### src/rtl/fetch_unit.sv
// Instruction-fetch stage: owns the fetch PC, issues credit-limited requests to a 1-cycle imem,
// buffers returned words in a prefetch FIFO and hands {pc, pc+4, instr} to decode; redirects flush.
module fetch_unit #(
  parameter int                 ADDR_W     = 32,
  parameter logic [ADDR_W-1:0]  RESET_PC   = '0,
  parameter int                 FIFO_DEPTH = 4
) (
  input  logic              clk,
  input  logic              rst_n,
  input  logic              fetch_en,
  output logic              imem_req,
  output logic [ADDR_W-1:0] imem_addr,
  input  logic [31:0]       imem_rdata,
  output logic              if_valid,
  input  logic              if_ready,
  output logic [31:0]       if_instr,
  output logic [ADDR_W-1:0] if_pc,
  output logic [ADDR_W-1:0] if_pc4,
  input  logic              redir_valid,
  input  logic [1:0]        redir_mode,
  input  logic [ADDR_W-1:0] redir_pc4,
  input  logic [25:0]       redir_imm,
  input  logic [ADDR_W-1:0] redir_reg,
  output logic              err_misalign
);

  localparam int PTR_W = (FIFO_DEPTH > 1) ? $clog2(FIFO_DEPTH) : 1;
  localparam int CNT_W = PTR_W + 1;
  localparam logic [CNT_W-1:0]  DEPTH_C    = CNT_W'(FIFO_DEPTH);
  localparam logic [ADDR_W-1:0] ALIGN_MASK = {{(ADDR_W-2){1'b1}}, 2'b00};
  localparam logic [ADDR_W-1:0] WORD_INC   = ADDR_W'(4);

  typedef struct packed {
    logic [ADDR_W-1:0] pc;
    logic [31:0]       instr;
  } entry_t;

  entry_t             mem [FIFO_DEPTH];
  logic [ADDR_W-1:0]  fetch_pc_q, fetch_pc_d;
  logic [ADDR_W-1:0]  req_pc_q, req_pc_d;
  logic               inflight_q, inflight_d;
  logic               kill_q, kill_d;
  logic               err_q, err_d;
  logic [PTR_W-1:0]   wr_ptr_q, wr_ptr_d;
  logic [PTR_W-1:0]   rd_ptr_q, rd_ptr_d;
  logic [CNT_W-1:0]   count_q, count_d;

  logic               redir_act;
  logic               credit_ok;
  logic               push;
  logic               pop;
  logic [ADDR_W-1:0]  target;
  entry_t             head;

  always_comb begin
    target = redir_reg;
    unique case (redir_mode)
      2'b01:   target = {redir_pc4[ADDR_W-1:28], redir_imm, 2'b00};
      2'b10:   target = redir_pc4 + {{(ADDR_W-18){redir_imm[15]}}, redir_imm[15:0], 2'b00};
      default: target = redir_reg;
    endcase
  end

  assign redir_act = redir_valid & (redir_mode != 2'b00);
  // Credits count both buffered and outstanding words; a same-cycle pop does not return one.
  assign credit_ok = (count_q + CNT_W'(inflight_q)) < DEPTH_C;
  assign imem_req  = rst_n & fetch_en & ~redir_valid & credit_ok;
  assign imem_addr = fetch_pc_q;

  assign head      = mem[rd_ptr_q];
  assign if_valid  = (count_q != '0);
  assign if_instr  = head.instr;
  assign if_pc     = head.pc;
  assign if_pc4    = head.pc + WORD_INC;
  assign err_misalign = err_q;

  assign push = inflight_q & ~kill_q & ~redir_act;
  assign pop  = if_valid & if_ready & ~redir_act;

  always_comb begin
    fetch_pc_d = fetch_pc_q;
    req_pc_d   = req_pc_q;
    inflight_d = imem_req;
    kill_d     = 1'b0;
    err_d      = 1'b0;
    wr_ptr_d   = wr_ptr_q;
    rd_ptr_d   = rd_ptr_q;
    count_d    = count_q;
    if (imem_req) begin
      fetch_pc_d = fetch_pc_q + WORD_INC;
      req_pc_d   = fetch_pc_q;
    end
    if (redir_act) begin
      fetch_pc_d = target & ALIGN_MASK;
      kill_d     = inflight_q;
      err_d      = (target[1:0] != 2'b00);
      wr_ptr_d   = '0;
      rd_ptr_d   = '0;
      count_d    = '0;
    end else begin
      if (push) wr_ptr_d = wr_ptr_q + PTR_W'(1);
      if (pop)  rd_ptr_d = rd_ptr_q + PTR_W'(1);
      if (push && !pop)      count_d = count_q + CNT_W'(1);
      else if (pop && !push) count_d = count_q - CNT_W'(1);
    end
  end

  always_ff @(posedge clk or negedge rst_n) begin
    if (!rst_n) begin
      fetch_pc_q <= RESET_PC;
      req_pc_q   <= RESET_PC;
      inflight_q <= 1'b0;
      kill_q     <= 1'b0;
      err_q      <= 1'b0;
      wr_ptr_q   <= '0;
      rd_ptr_q   <= '0;
      count_q    <= '0;
    end else begin
      fetch_pc_q <= fetch_pc_d;
      req_pc_q   <= req_pc_d;
      inflight_q <= inflight_d;
      kill_q     <= kill_d;
      err_q      <= err_d;
      wr_ptr_q   <= wr_ptr_d;
      rd_ptr_q   <= rd_ptr_d;
      count_q    <= count_d;
    end
  end

  // Storage needs no reset: validity is carried entirely by count_q.
  always_ff @(posedge clk) begin
    if (push) mem[wr_ptr_q] <= '{pc: req_pc_q, instr: imem_rdata};
  end

endmodule
### config.mk
export PLATFORM = ihp-sg13g2
export DESIGN_NAME = fetch_unit
export DESIGN_NICKNAME = d
export VERILOG_FILES = /design/src/rtl/fetch_unit.sv
export SDC_FILE = /design/constraint.sdc
export NUM_CORES = 1
export LEC_CHECK = 0
export BUFFER_PORTS_ARGS = -buffer_cell sg13g2_buf_2
export CAP_MARGIN = 5
export CELL_PAD_IN_SITES_DETAIL_PLACEMENT = 1
export CELL_PAD_IN_SITES_GLOBAL_PLACEMENT = 1
export CORE_MARGIN = 18
export CORE_UTILIZATION = 49
export CTS_BUF_LIST = sg13g2_buf_4 sg13g2_buf_8
export CTS_CLUSTER_SIZE = 8
export DETAILED_ROUTE_END_ITERATION = 10
export GPL_ROUTABILITY_DRIVEN = 0
export PLACE_DENSITY_LB_ADDON = 0.1
export SLEW_MARGIN = 5
export SYNTH_ARGS = -nofsm -noshare
export SYNTH_HDL_FRONTEND = slang
export SYNTH_SLANG_ARGS = --single-unit
### constraint.sdc
create_clock -name clk -period 3.7 [get_ports clk]
set_clock_uncertainty 0.2 [all_clocks]
set_input_delay 0.74 -clock clk [delete_from_list [all_inputs] [get_ports clk]]
set_output_delay 0.74 -clock clk [all_outputs]
set_load 0.01 [all_outputs]
== Word level (Yosys, flattened, before mapping) ==
Memory sizes are Yosys's and may differ from the RTL's.
Cells that the tools add are included.
Storage, ports and cells
  flip-flop bits (word level): 74
  latch bits: 0
  memory bits (writable): 256
  ROM bits: 0
  input bits: 129
  output and inout port bits: 131
  logic and storage cells: 56
  memories kept: 1
Memories
  mem: depth 4, width 64, read ports 1, clocked after memory_dff 0, write ports 1, line 38  | entry_t mem [FIFO_DEPTH];
Operators by class
  add/subtract/negate cells: 8
  multipliers: 0
  div/mod/pow operators: 0
  order comparisons: 1
  equality and inequality tests: 2
  shift operators: 0
  multiplexer cells: 14
  bitwise logic cells: 11
  reduce and logical (&&, ||, !) cells: 11
Operators with widths (number)
  32-bit by 3-bit adder with 32-bit output, second input constant: 2
  32-bit 2-to-1 mux: 2
  32-bit case mux with 2 select lines: 1
  32-bit adder: 1
  2-bit nonzero test: 5
  3-bit 2-to-1 mux: 3
  1-bit bitwise AND: 8
  2-bit 2-to-1 mux: 4
  3-bit nonzero test: 2
  2-bit by 1-bit adder with 2-bit output, second input constant: 2
  1-bit 2-to-1 mux: 4
  3-bit by 1-bit adder with 3-bit output: 1
  3-bit by 1-bit adder with 3-bit output, second input constant: 1
  3-bit < comparator, second input constant: 1
  1-bit inverter: 3
  3-bit by 1-bit subtractor with 3-bit output, second input constant: 1
  2-bit by 1-bit equality test with 1-bit output, second input constant: 1
  2-bit equality test, second input constant: 1
  1-bit logical AND: 2
  1-bit logical NOT: 2

== Depth between registers and ports, before layout ==
Gate-level depths: netlist of the first run.
  depth in word-level cells: 9
  mapped depth: 16
  depth with buffers taken out: 10

== Worst setup path after synthesis of the first run ==
OpenSTA, ideal clock, no wires.
  path kind: register to output
  start: register rd_ptr_q[0]
  end: output port if_pc4[31]
  arrival time: 2185 ps
  data required time: 2760 ps
  slack: 575 ps
  cell stages (with the launch flop): 17
  buffers on the path: 6
  cells stage by stage: dfrbpq_1 buf_16 mux4_1 and2_2 buf_8 and3_2 buf_8 nand4_1 buf_4 nor4_2 and4_1 buf_8 and4_1 buf_8 and3_2 nand2_2 xnor2_1
Between the ends
  longest elaborated chain between the ends: 2
RTL lines
  start, declared: line 45  | logic [PTR_W-1:0] rd_ptr_q, rd_ptr_d;
  start signal, assigned: line 125  | rd_ptr_q <= rd_ptr_d;
  memory 4 x 64 bit
  named net if_pc[2]: line 17  | output logic [ADDR_W-1:0] if_pc,
  32-bit by 3-bit adder with 32-bit output: line 74  | assign if_pc4 = head.pc + WORD_INC;
  end, declared: line 18  | output logic [ADDR_W-1:0] if_pc4,
The timed path passes the listed nets, and every way through them passes these cells.

== Worst setup path after layout of the first run ==
  start: register rd_ptr_q[0]
  end: output port if_pc4[31]
Between the ends
  longest elaborated chain between the ends: 2
RTL lines (line)
  memory 4 x 64 bit
  32-bit by 3-bit adder with 32-bit output: 74
Every way passes these cells.

==> results of run 1 <==
[final cells by class]
type | count | area share (%)
Clock buffer | 49 | 3.23
Clock inverter | 1 | 0.0203
Inverter | 37 | 0.563
Multi-Input combinational cell | 971 | 38.5
Sequential cell | 318 | 43.5
Tie cell | 254 | 5.15
Timing Repair Buffer | 375 | 9.05
[routing by layer]
| layer | vias up | part of all wire [%] | global-route usage [%] |
|---|---|---|---|
| Metal5 | - | 0 | 0 |
| Metal4 | 0 | 1.4 | 0.118 |
| Metal3 | 130 | 44 | 15.6 |
| Metal2 | 5703 | 54 | 24.7 |
| Metal1 | 6379 | - | - |
[power by group]
part | internal [W] | switching (W) | total [W]
clock network | 0.000979 | 0.000836 | 0.00182
registers | 0.00554 | 0.000341 | 0.00589
logic | 0.00146 | 0.00120 | 0.00266
total | 0.00799 | 0.00238 | 0.0104
[how the worst min path moves through the flow]
stage / to / cells past startpoint
after floorplan: kill_q$_DFF_PN0_ / 1
after detailed placement: kill_q$_DFF_PN0_ / 1
after global placement: kill_q$_DFF_PN0_ / 1
after CTS: kill_q$_DFF_PN0_ / 1
final: kill_q$_DFF_PN0_ / 1
after global routing: kill_q$_DFF_PN0_ / 1
[layout by cell type (no fill, tap or decap), types with 18 or more instances in the layout]
master and instances:
dfrbpq_1 317, mux2_1 284, buf_2 265, tiehi 248, buf_1 105, o21ai_1 92, nand2_1 85, nor2_1 64
mux4_1 62, xnor2_1 57, buf_8 49, nor3_1 42, a21oi_1 42, nand3_1 39, inv_1 37, xor2_1 27
a22oi_1 26, nand2b_1 23, and2_1 22, nand4_1 18
[repair_timing]
action | in CTS | in global routing
pin swaps | 1 | 0
endpoints found under the setup margin | 12 | 8
cloned | 0 | 0
setup buffers | 2 | 2
gates resized for setup | 3 | 4
[state kept, by name, summed over array words and instances (netlist names)]
| register | cells |
|---|---|
| err_misalign | 1 |
| mem | 248 |
| rd_ptr_q | 2 |
| inflight_q | 1 |
| imem_addr | 30 |
| count_q | 3 |
| req_pc_q | 30 |
| kill_q | 1 |
| wr_ptr_q | 2 |
[metrics by stage]
| step | utilization (%) | hold slack, ns | cells | total power (W) |
|---|---|---|---|---|
| 6_report | 56.9 | 0.104 | 2005 | 0.0104 |
| 5_1_grt | 56.9 | 0.120 | 2005 | 0.0108 |
| 4_1_cts | 56.9 | 0.101 | 2003 | 0.0104 |
| 3_5_place_dp | 55.0 | 0.0874 | 1951 | 0.00862 |
| 3_3_place_gp | 55.0 | 0.0793 | 1951 | 0.00857 |
| 2_1_floorplan | - | 0.0628 | 1791 | 0.00763 |
[cells by family after synthesis]
group,count (synthesis)
other,2
flip-flops,318
multiplexers,346
AO/OA/AOI/OAI,188
XOR/XNOR,84
AND/OR/NAND/NOR,353
buffers and inverters,248
[critical path: stages, from the launching register on]
cell      delay (ns)
dfrbpq_2        0.28
buf_4           0.21
buf_2           0.22
buf_2           0.24
mux4_1          0.24
nand3_1         0.12
nor2_1          0.08
and4_1          0.22
and4_1          0.22
and3_2          0.17
nand2_2         0.05
xnor2_1         0.09
buf_2           0.09
==> impl_metrics.json, run 1 <==
{
  "status": "complete, no violations",
  "cts_made_buffers": 49,
  "seqCellArea_mm2": 0.0156,
  "remaining_drc_errors": 0,
  "reg2reg_slack_ns": 1.37,
  "ys_seq_elements": 318,
  "drtIter0Drc": 601,
  "grt_first_pass_wirelength_mm": 97.5,
  "num_io_pins": 260,
  "rsz0062_at_grt": "no",
  "hpwl_mm": 51.3,
  "synthMuxAreaShare_pct": 24.1,
  "ctsHoldBuffers": 0,
  "ff2ff_path_depth": 10,
  "wl_metal2_mm": 34.7,
  "first_global_vias": 13490,
  "setup_ws_ns": 0.239,
  "finalSetupTns_ns": 0,
  "core-area_mm2": 0.0629,
  "first_pass_iters": 4,
  "synth-simple-area-share_pct": 10.1,
  "crit_required_ns": 2.76,
  "design_area_mm2": 0.0358,
  "synth_comb_area_leader": "multiplexers",
  "path_clk_slew_ns": 0.03,
  "hold_viol": 0,
  "max_freq_mhz": 289,
  "taps": 0,
  "cap_viol_max_count": 0,
  "cts_tree": "built",
  "multi_input_area_mm2": 0.0138,
  "crit_end": "if_pc4[31]",
  "vias_per_cell": 6.09,
  "cts_root_buf": "buf_8",
  "synth_cell_type_count": 38,
  "clock_sinks": 318,
  "path_class": "reg -> out",
  "fillers": 3888,
  "antenna_found_initial": 0,
  "p_per_area_mw_per_mm2": 290,
  "place_ws_ns": 0.127,
  "post_dp_cell_area_mm2": 0.0346,
  "synth_top_cell_area_share_pct": 49.9,
  "synth_top_flop_cell": "dfrbpq_1",
  "die_w_um": 288,
  "grt_max_degree": 9,
  "antenna_left": 0,
  "synth_xor_area_share_pct": 3.91,
  "syn_inst": 1539,
  "dieArea_mm2": 0.0832,
  "insertion_delay_ns": 0.29,
  "overflow": 0,
  "end_kind": "primary output",
  "synth_common_cells": "dfrbpq_1 (318), mux2_1 (284), buf_1 (194)",
  "antenna_cells": 0,
  "areaGrowthSynthToFinish_pct": 14.6,
  "yosysMostFrequentCell": "dfrbpq_1",
  "synth_top_area_cell": "dfrbpq_1",
  "power_leakage_nw": 1720,
  "routedWlPerCell_um": 31.9,
  "final_max_slew_viol_count": 0,
  "setup.worst_path.start": "rd_ptr_q[0]$_DFFE_PN0P_",
  "ys_seq_area_share_pct": 49.9,
  "setup_viol": 0,
  "die_h_um": 288,
  "yosysWarnings": 1,
  "critPathMaxFanout": 8,
  "synth_compound_area_share_pct": 6.00,
  "reg2reg_from": "count_q[0]$_DFFE_PN0P_",
  "layout-drive-gt1-share_pct": 16.3,
  "worst_hold_path_type": "reg -> reg",
  "wl_metal4_um": 893,
  "start_kind": "register",
  "drv_fanout": 0,
  "vias": 12212,
  "relSlewSlack_pct": 82.6,
  "grt_usage_pct": 9.85,
  "nNetsFinal": 2135,
  "ir_drop_v": 0.00481,
  "min_from": "inflight_q$_DFF_PN0_",
  "syn_area_per_cell_um2": 20.3,
  "synthesis.area_mm2": 0.0312,
  "metal3_length_mm": 28.4,
  "port_buffers": 253,
  "synthTopCellsByArea": "dfrbpq_1 (50%), mux2_1 (17%), mux4_1 (7.6%)",
  "htreeDepth": 3,
  "start_util_pct": 49.7,
  "worst_pin_slew_ns": 0.436,
  "critPathArrivalTime_ns": 2.52,
  "cts-root-to-sink-buffers": 3,
  "fin_crit_ns": 3.46,
  "fp-row-count": 66,
  "fin_crit_sh_pct": 93.5,
  "reg2reg_to": "imem_addr[23]$_DFFE_PN0P_",
  "drt-total-wl_mm": 63.9
}
(Power assumes the default switching activity.)
==> run 2, diff against run 1 <==
CELL_PAD_IN_SITES_DETAIL_PLACEMENT = default   (was 1)
CELL_PAD_IN_SITES_GLOBAL_PLACEMENT = default   (was 1)
CORE_UTILIZATION = 50   (was 49)
PLACE_DENSITY = 0.72   (was default)
PLACE_DENSITY_LB_ADDON = default   (was 0.1)
==> run 2 against run 1 <==
Critical path depth up 1. Register-to-register slack worse by 0.15 ns. Global-route usage down 0.23 points. Highest routed layer unchanged.
==> impl_metrics.json, run 2 (same netlist as run 1, synthesis figures left out) <==
{
  "cp_slowest_stage_delay_ns": 0.26,
  "cpMaxStageDelayCell": "dfrbpq_2",
  "power_leakage_nw": 1810,
  "rsz0062_at_grt": "no",
  "worst_hold_path_type": "reg -> reg",
  "max_freq_mhz": 286,
  "p_per_area_mw_per_mm2": 289,
  "drtIter0Drc": 553,
  "wl_metal2_mm": 31.0,
  "start_util_pct": 50.9,
  "vias": 12178,
  "insertion_delay_ns": 0.29,
  "drt-total-wl_mm": 61.1,
  "critPathArrivalTime_ns": 2.55,
  "largest_reg_flops": 248,
  "grt_first_pass_wirelength_mm": 92.9,
  "dpl.cell_count": 1948,
  "reg2reg_from": "count_q[0]$_DFFE_PN0P_",
  "crit_required_ns": 2.76,
  "grt_usage_pct": 9.62,
  "min_from": "inflight_q$_DFF_PN0_",
  "final_common_cell": "dfrbpq_1",
  "antenna_cells": 0,
  "setup.worst_path.start": "rd_ptr_q[0]$_DFFE_PN0P_",
  "layout.cells.most_common_list": "dfrbpq_1 (317), mux2_1 (284), buf_2 (265), tiehi (248), buf_1 (102)",
  "fin_crit_ns": 3.49,
  "ir_drop_v": 0.00338,
  "antenna_found_initial": 0,
  "start_kind": "register",
  "clock_sinks": 318,
  "die_w_um": 286,
  "path_clk_slew_ns": 0.03,
  "path_class": "reg -> out",
  "finalSetupTns_ns": 0,
  "cts_made_buffers": 49,
  "metal3_length_mm": 29.0,
  "setup_viol": 0,
  "worstPathCellList": "buf_4 -> buf_2 -> mux4_1 -> nand4_1 -> buf_2 -> nor4_2 -> buf_2 -> and4_1 -> and4_1 -> and3_2 -> nand2_2 -> xnor2_1 -> buf_2",
  "antenna_left": 0,
  "hold_viol": 0,
  "die_h_um": 286,
  "routedWlPerCell_um": 30.5,
  "cap_viol_max_count": 0,
  "dieArea_mm2": 0.0817,
  "layout-drive-gt1-share_pct": 16.3,
  "vias_per_cell": 6.08,
  "cts_tree": "built",
  "remaining_drc_errors": 0,
  "num_io_pins": 260,
  "end_kind": "primary output",
  "final_max_slew_viol_count": 0,
  "crit_family": "simple AND/OR/NAND/NOR gates",
  "htreeDepth": 3,
  "grt_max_degree": 9,
  "hpwl_mm": 48.9,
  "overflow": 0,
  "ctsHoldBuffers": 0,
  "cts-root-to-sink-buffers": 3,
  "worst_pin_slew_ns": 0.552,
  "wl_metal4_mm": 1.08,
  "critPathMaxFanout": 8,
  "cts_root_buf": "buf_8",
  "taps": 0,
  "fp-row-count": 65,
  "first_pass_iters": 4,
  "status": "complete, no violations",
  "crit_buf_inv": 5,
  "nNetsFinal": 2132,
  "layout.cells.non_filler": 2002,
  "drv_fanout": 0,
  "core-area_mm2": 0.0613,
  "cp_common_cell": "buf_2",
  "relSlewSlack_pct": 78.0,
  "port_buffers": 253,
  "regMostFlops": "mem",
  "first_global_vias": 13161,
  "fin_crit_sh_pct": 94.4,
  "areaGrowthSynthToFinish_pct": 14.6
}
run 2: cell types whose count changed in the layout (fill, tap and decap cells not counted), sizes merged:
cell / change
buf: -3
run 2: worst paths after layout:
path	end	slack (ns)	cells past startpoint
setup / recovery	if_pc4[31]	0.21	13
hold / removal	kill_q$_DFF_PN0_	0.1	1
setup reg to reg	imem_addr[23]$_DFFE_PN0P_	1.22	11
hold reg to reg	kill_q$_DFF_PN0_	0.1	1
max in group asynchronous	req_pc_q[8]$_DFFE_PN0P_	1.90	5
min in group asynchronous	imem_addr[12]$_DFFE_PN0P_	0.74	2
run 2: power breakdown:
group,internal [W],switching (W),total [W]
Combinational,0.00147,0.00120,0.00267
Clock,0.000978,0.000825,0.00180
Sequential,0.00555,0.000332,0.00588
Total,0.00799,0.00236,0.0104
run 2: stage by stage:
stage / instance area [µm²] / setup WS [ns] / total power (W) / hold WS, ns / util, %
after floorplan: 33100 / 0.575 / 0.00763 / 0.0628 / -
final: 35800 / 0.209 / 0.0104 / 0.0962 / 58.3
after detailed placement: 34500 / 0.0301 / 0.00861 / 0.0914 / 56.3
after global placement: 34500 / 0.147 / 0.00856 / 0.0776 / 56.3
after CTS: 35700 / 0.00609 / 0.0104 / 0.102 / 58.3
after global routing: 35800 / 0.00902 / 0.0108 / 0.126 / 58.3
run 2: what timing repair did:
item                       CTS  global route
setup buffers                2             2
resized for setup            5             6
setup endpoints to repair    8             3
pin swaps                    1             1
cloned                       0             0
run 2: metal layers:
layer	vias up	global-route usage, %	share of wire [%]
Metal4	0	0	1.8
Metal1	6359	-	-
Metal5	-	0	0
Metal3	193	16.5	48
Metal2	5626	22.6	51
run 2: cell type report:
cell class,count,area [µm²]
fillers,3129,25600
flip-flops and latches,318,15600
multi-input cells,971,13800
repair buffers,372,3220
tie cells,254,1840
clock buffers,49,1160
inverters,37,201
clock inverters,1,7.26
==> run 3, diff against run 2 <==
==> constraint.sdc (replaced) <==
create_clock -name clk -period 3.7 [get_ports clk]
set_clock_uncertainty 0.2 [all_clocks]
set_input_delay 0.37 -clock clk [delete_from_list [all_inputs] [get_ports clk]]
set_output_delay 0.37 -clock clk [all_outputs]
set_load 0.01 [all_outputs]
==> run 3 against run 2 <==
Non-clock buffer count shrank 6. Critical path depth decreased by 1. Maximum frequency increased by 3.2%. Sequential power hardly changed. Via count is 0.62% lower. Total power is essentially flat. Global-route usage up 0.053 points. Cell area decreased by 0.26%. Sequential share of layout area rose by 0.11 points. Flip-flop and latch count is the same. Final cell count fell by 0.30%. Clock power is essentially flat. Critical path type unchanged. Largest cell class unchanged.
==> impl_metrics.json, run 3 (same netlist as run 1, synthesis figures left out) <==
{
  "path_class": "reg -> out",
  "die_w_um": 286,
  "final_core_util_pct": 58.2,
  "setup_viol": 0,
  "holdWs_ns": 0.0902,
  "combinationalPowerShare_pct": 25.7,
  "switching_share_pct": 22.8,
  "antenna_cells": 0,
  "taps": 0,
  "power_leakage_nw": 1820,
  "wl_metal2_mm": 30.3,
  "metal3_length_mm": 29.5,
  "status": "complete, no violations",
  "antenna_found_initial": 0,
  "clock_sinks": 318,
  "final_max_slew_viol_count": 0,
  "grt_first_pass_wirelength_mm": 93.4,
  "hpwl_mm": 48.7,
  "grt_usage_pct": 9.68,
  "start_util_pct": 50.9,
  "cts_root_buf": "buf_8",
  "crit_required_ns": 3.13,
  "cts_made_buffers": 49,
  "fin_crit_ns": 3.38,
  "routedWlPerCell_um": 30.6,
  "highest_layer": "Metal5",
  "vias_per_cell": 6.06,
  "fin_total_pwr_w": 0.0103,
  "drtIter0Drc": 571,
  "cap_viol_max_count": 0,
  "largest_reg_flops": 248,
  "nNetsFinal": 2126,
  "core-area_mm2": 0.0613,
  "layout-drive-gt1-share_pct": 15.7,
  "hold_viol": 0,
  "final_common_cell": "dfrbpq_1",
  "fp-row-count": 65,
  "rsz0062_at_grt": "no",
  "worstPathCellList": "buf_1 -> buf_2 -> mux4_1 -> nand4_1 -> nor4_2 -> buf_2 -> and4_1 -> and4_1 -> and3_2 -> nand2_2 -> xnor2_1 -> buf_2",
  "pwr-share-seq_pct": 56.8,
  "cp_slowest_stage_delay_ns": 0.32,
  "fin_crit_sh_pct": 91.4,
  "max_freq_mhz": 296,
  "start_kind": "register",
  "antenna_left": 0,
  "remaining_drc_errors": 0,
  "cts-root-to-sink-buffers": 3,
  "ctsHoldBuffers": 0,
  "path_clk_slew_ns": 0.03,
  "areaGrowthSynthToFinish_pct": 14.2,
  "drv_fanout": 0,
  "internal_power_w": 0.00798,
  "cpMaxStageDelayCell": "dfrbpq_1",
  "end_kind": "primary output",
  "critPathArrivalTime_ns": 2.81,
  "worst_hold_path_type": "reg -> reg",
  "drt-total-wl_mm": 61.1,
  "clkPwrFrac_pct": 17.5,
  "layout.cells.most_common_list": "dfrbpq_1 (318), mux2_1 (284), buf_2 (258), tiehi (248), buf_1 (108)",
  "ir_drop_v": 0.00280,
  "critPathMaxFanout": 8,
  "port_buffers": 253,
  "regMostFlops": "mem",
  "cp_common_cell": "buf_2",
  "htreeDepth": 3,
  "vias": 12103,
  "dieArea_mm2": 0.0817,
  "wl_metal4_mm": 1.24,
  "grt_max_degree": 9,
  "p_per_area_mw_per_mm2": 290,
  "num_io_pins": 260,
  "overflow": 0,
  "insertion_delay_ns": 0.28,
  "relSlewSlack_pct": 74.0,
  "die_h_um": 286,
  "worst_pin_slew_ns": 0.652,
  "first_pass_iters": 5,
  "first_global_vias": 13136,
  "finalSetupTns_ns": 0,
  "power_switching_w": 0.00236,
  "cts_tree": "built",
  "reg2reg_slack_ns": 1.47
}
==> run 3: changes by cell type in the layout (fill, tap and decap cells not counted) <==
cell	change
buf_2	-7
buf_1	+6
buf_4	-5
dfrbpq_2	-1
dfrbpq_1	+1
==> run 3: per-stage QoR <==
step | instances | area [µm²] | setup slack [ns]
after floorplan | 1791 | 33100 | 0.945
after global placement | 1944 | 34500 | 0.494
after detailed placement | 1944 | 34500 | 0.385
after CTS | 1994 | 35700 | 0.0677
after global routing | 1996 | 35700 | 0.0246
final | 1996 | 35700 | 0.317
==> run 3: metal layers <==
layer | vias to the layer above | global-route usage [%]
Metal5 | - | 0
Metal4 | 6 | 0
Metal3 | 209 | 16.8
Metal2 | 5543 | 22.4
Metal1 | 6345 | -
==> run 3: layout make-up <==
type                       count  area, µm²
fill                        3136      25700
sequential                   318      15600
multi-input combinational    971      13800
timing repair buffer         366       3120
tie                          254       1840
clock buffer                  49       1160
inverter                      37        201
clock inverter                 1       7.26
==> run 3: timing repair <==
action / CTS / global route
setup buffers: 0 / 2
resized for setup: 0 / 3
setup endpoints to repair: 0 / 3
==> run 3: final timing paths <==
check                                                  to  cells past startpoint                     start
worst max-delay path                           if_pc4[31]                     12   rd_ptr_q[0]$_DFFE_PN0P_
worst min-delay path                     kill_q$_DFF_PN0_                      1      inflight_q$_DFF_PN0_
worst max register to register  imem_addr[23]$_DFFE_PN0P_                     10  imem_addr[4]$_DFFE_PN0P_
worst min register to register           kill_q$_DFF_PN0_                      1      inflight_q$_DFF_PN0_
max in group asynchronous        req_pc_q[23]$_DFFE_PN0P_                      4                     rst_n
min in group asynchronous                kill_q$_DFF_PN0_                      1                     rst_n
==> run 3: worst max-delay path: cells and delay by family (launching register included) <==
kind,cells,cell delay [ns]
multiplexers,1,0.28
AND/OR/NAND/NOR,6,1.03
XOR/XNOR,1,0.09
flip-flops,1,0.32
buffers and inverters,4,0.79
==> run 3: power by group through the flow <==
stage,clock [W],sequential (W),combinational (W)
floorplan,0,0.00574,0.00190
global placement,0,0.00592,0.00264
detailed placement,0,0.00594,0.00268
CTS,0.00183,0.00589,0.00269
global route,0.00195,0.00595,0.00287
finish,0.00181,0.00588,0.00265
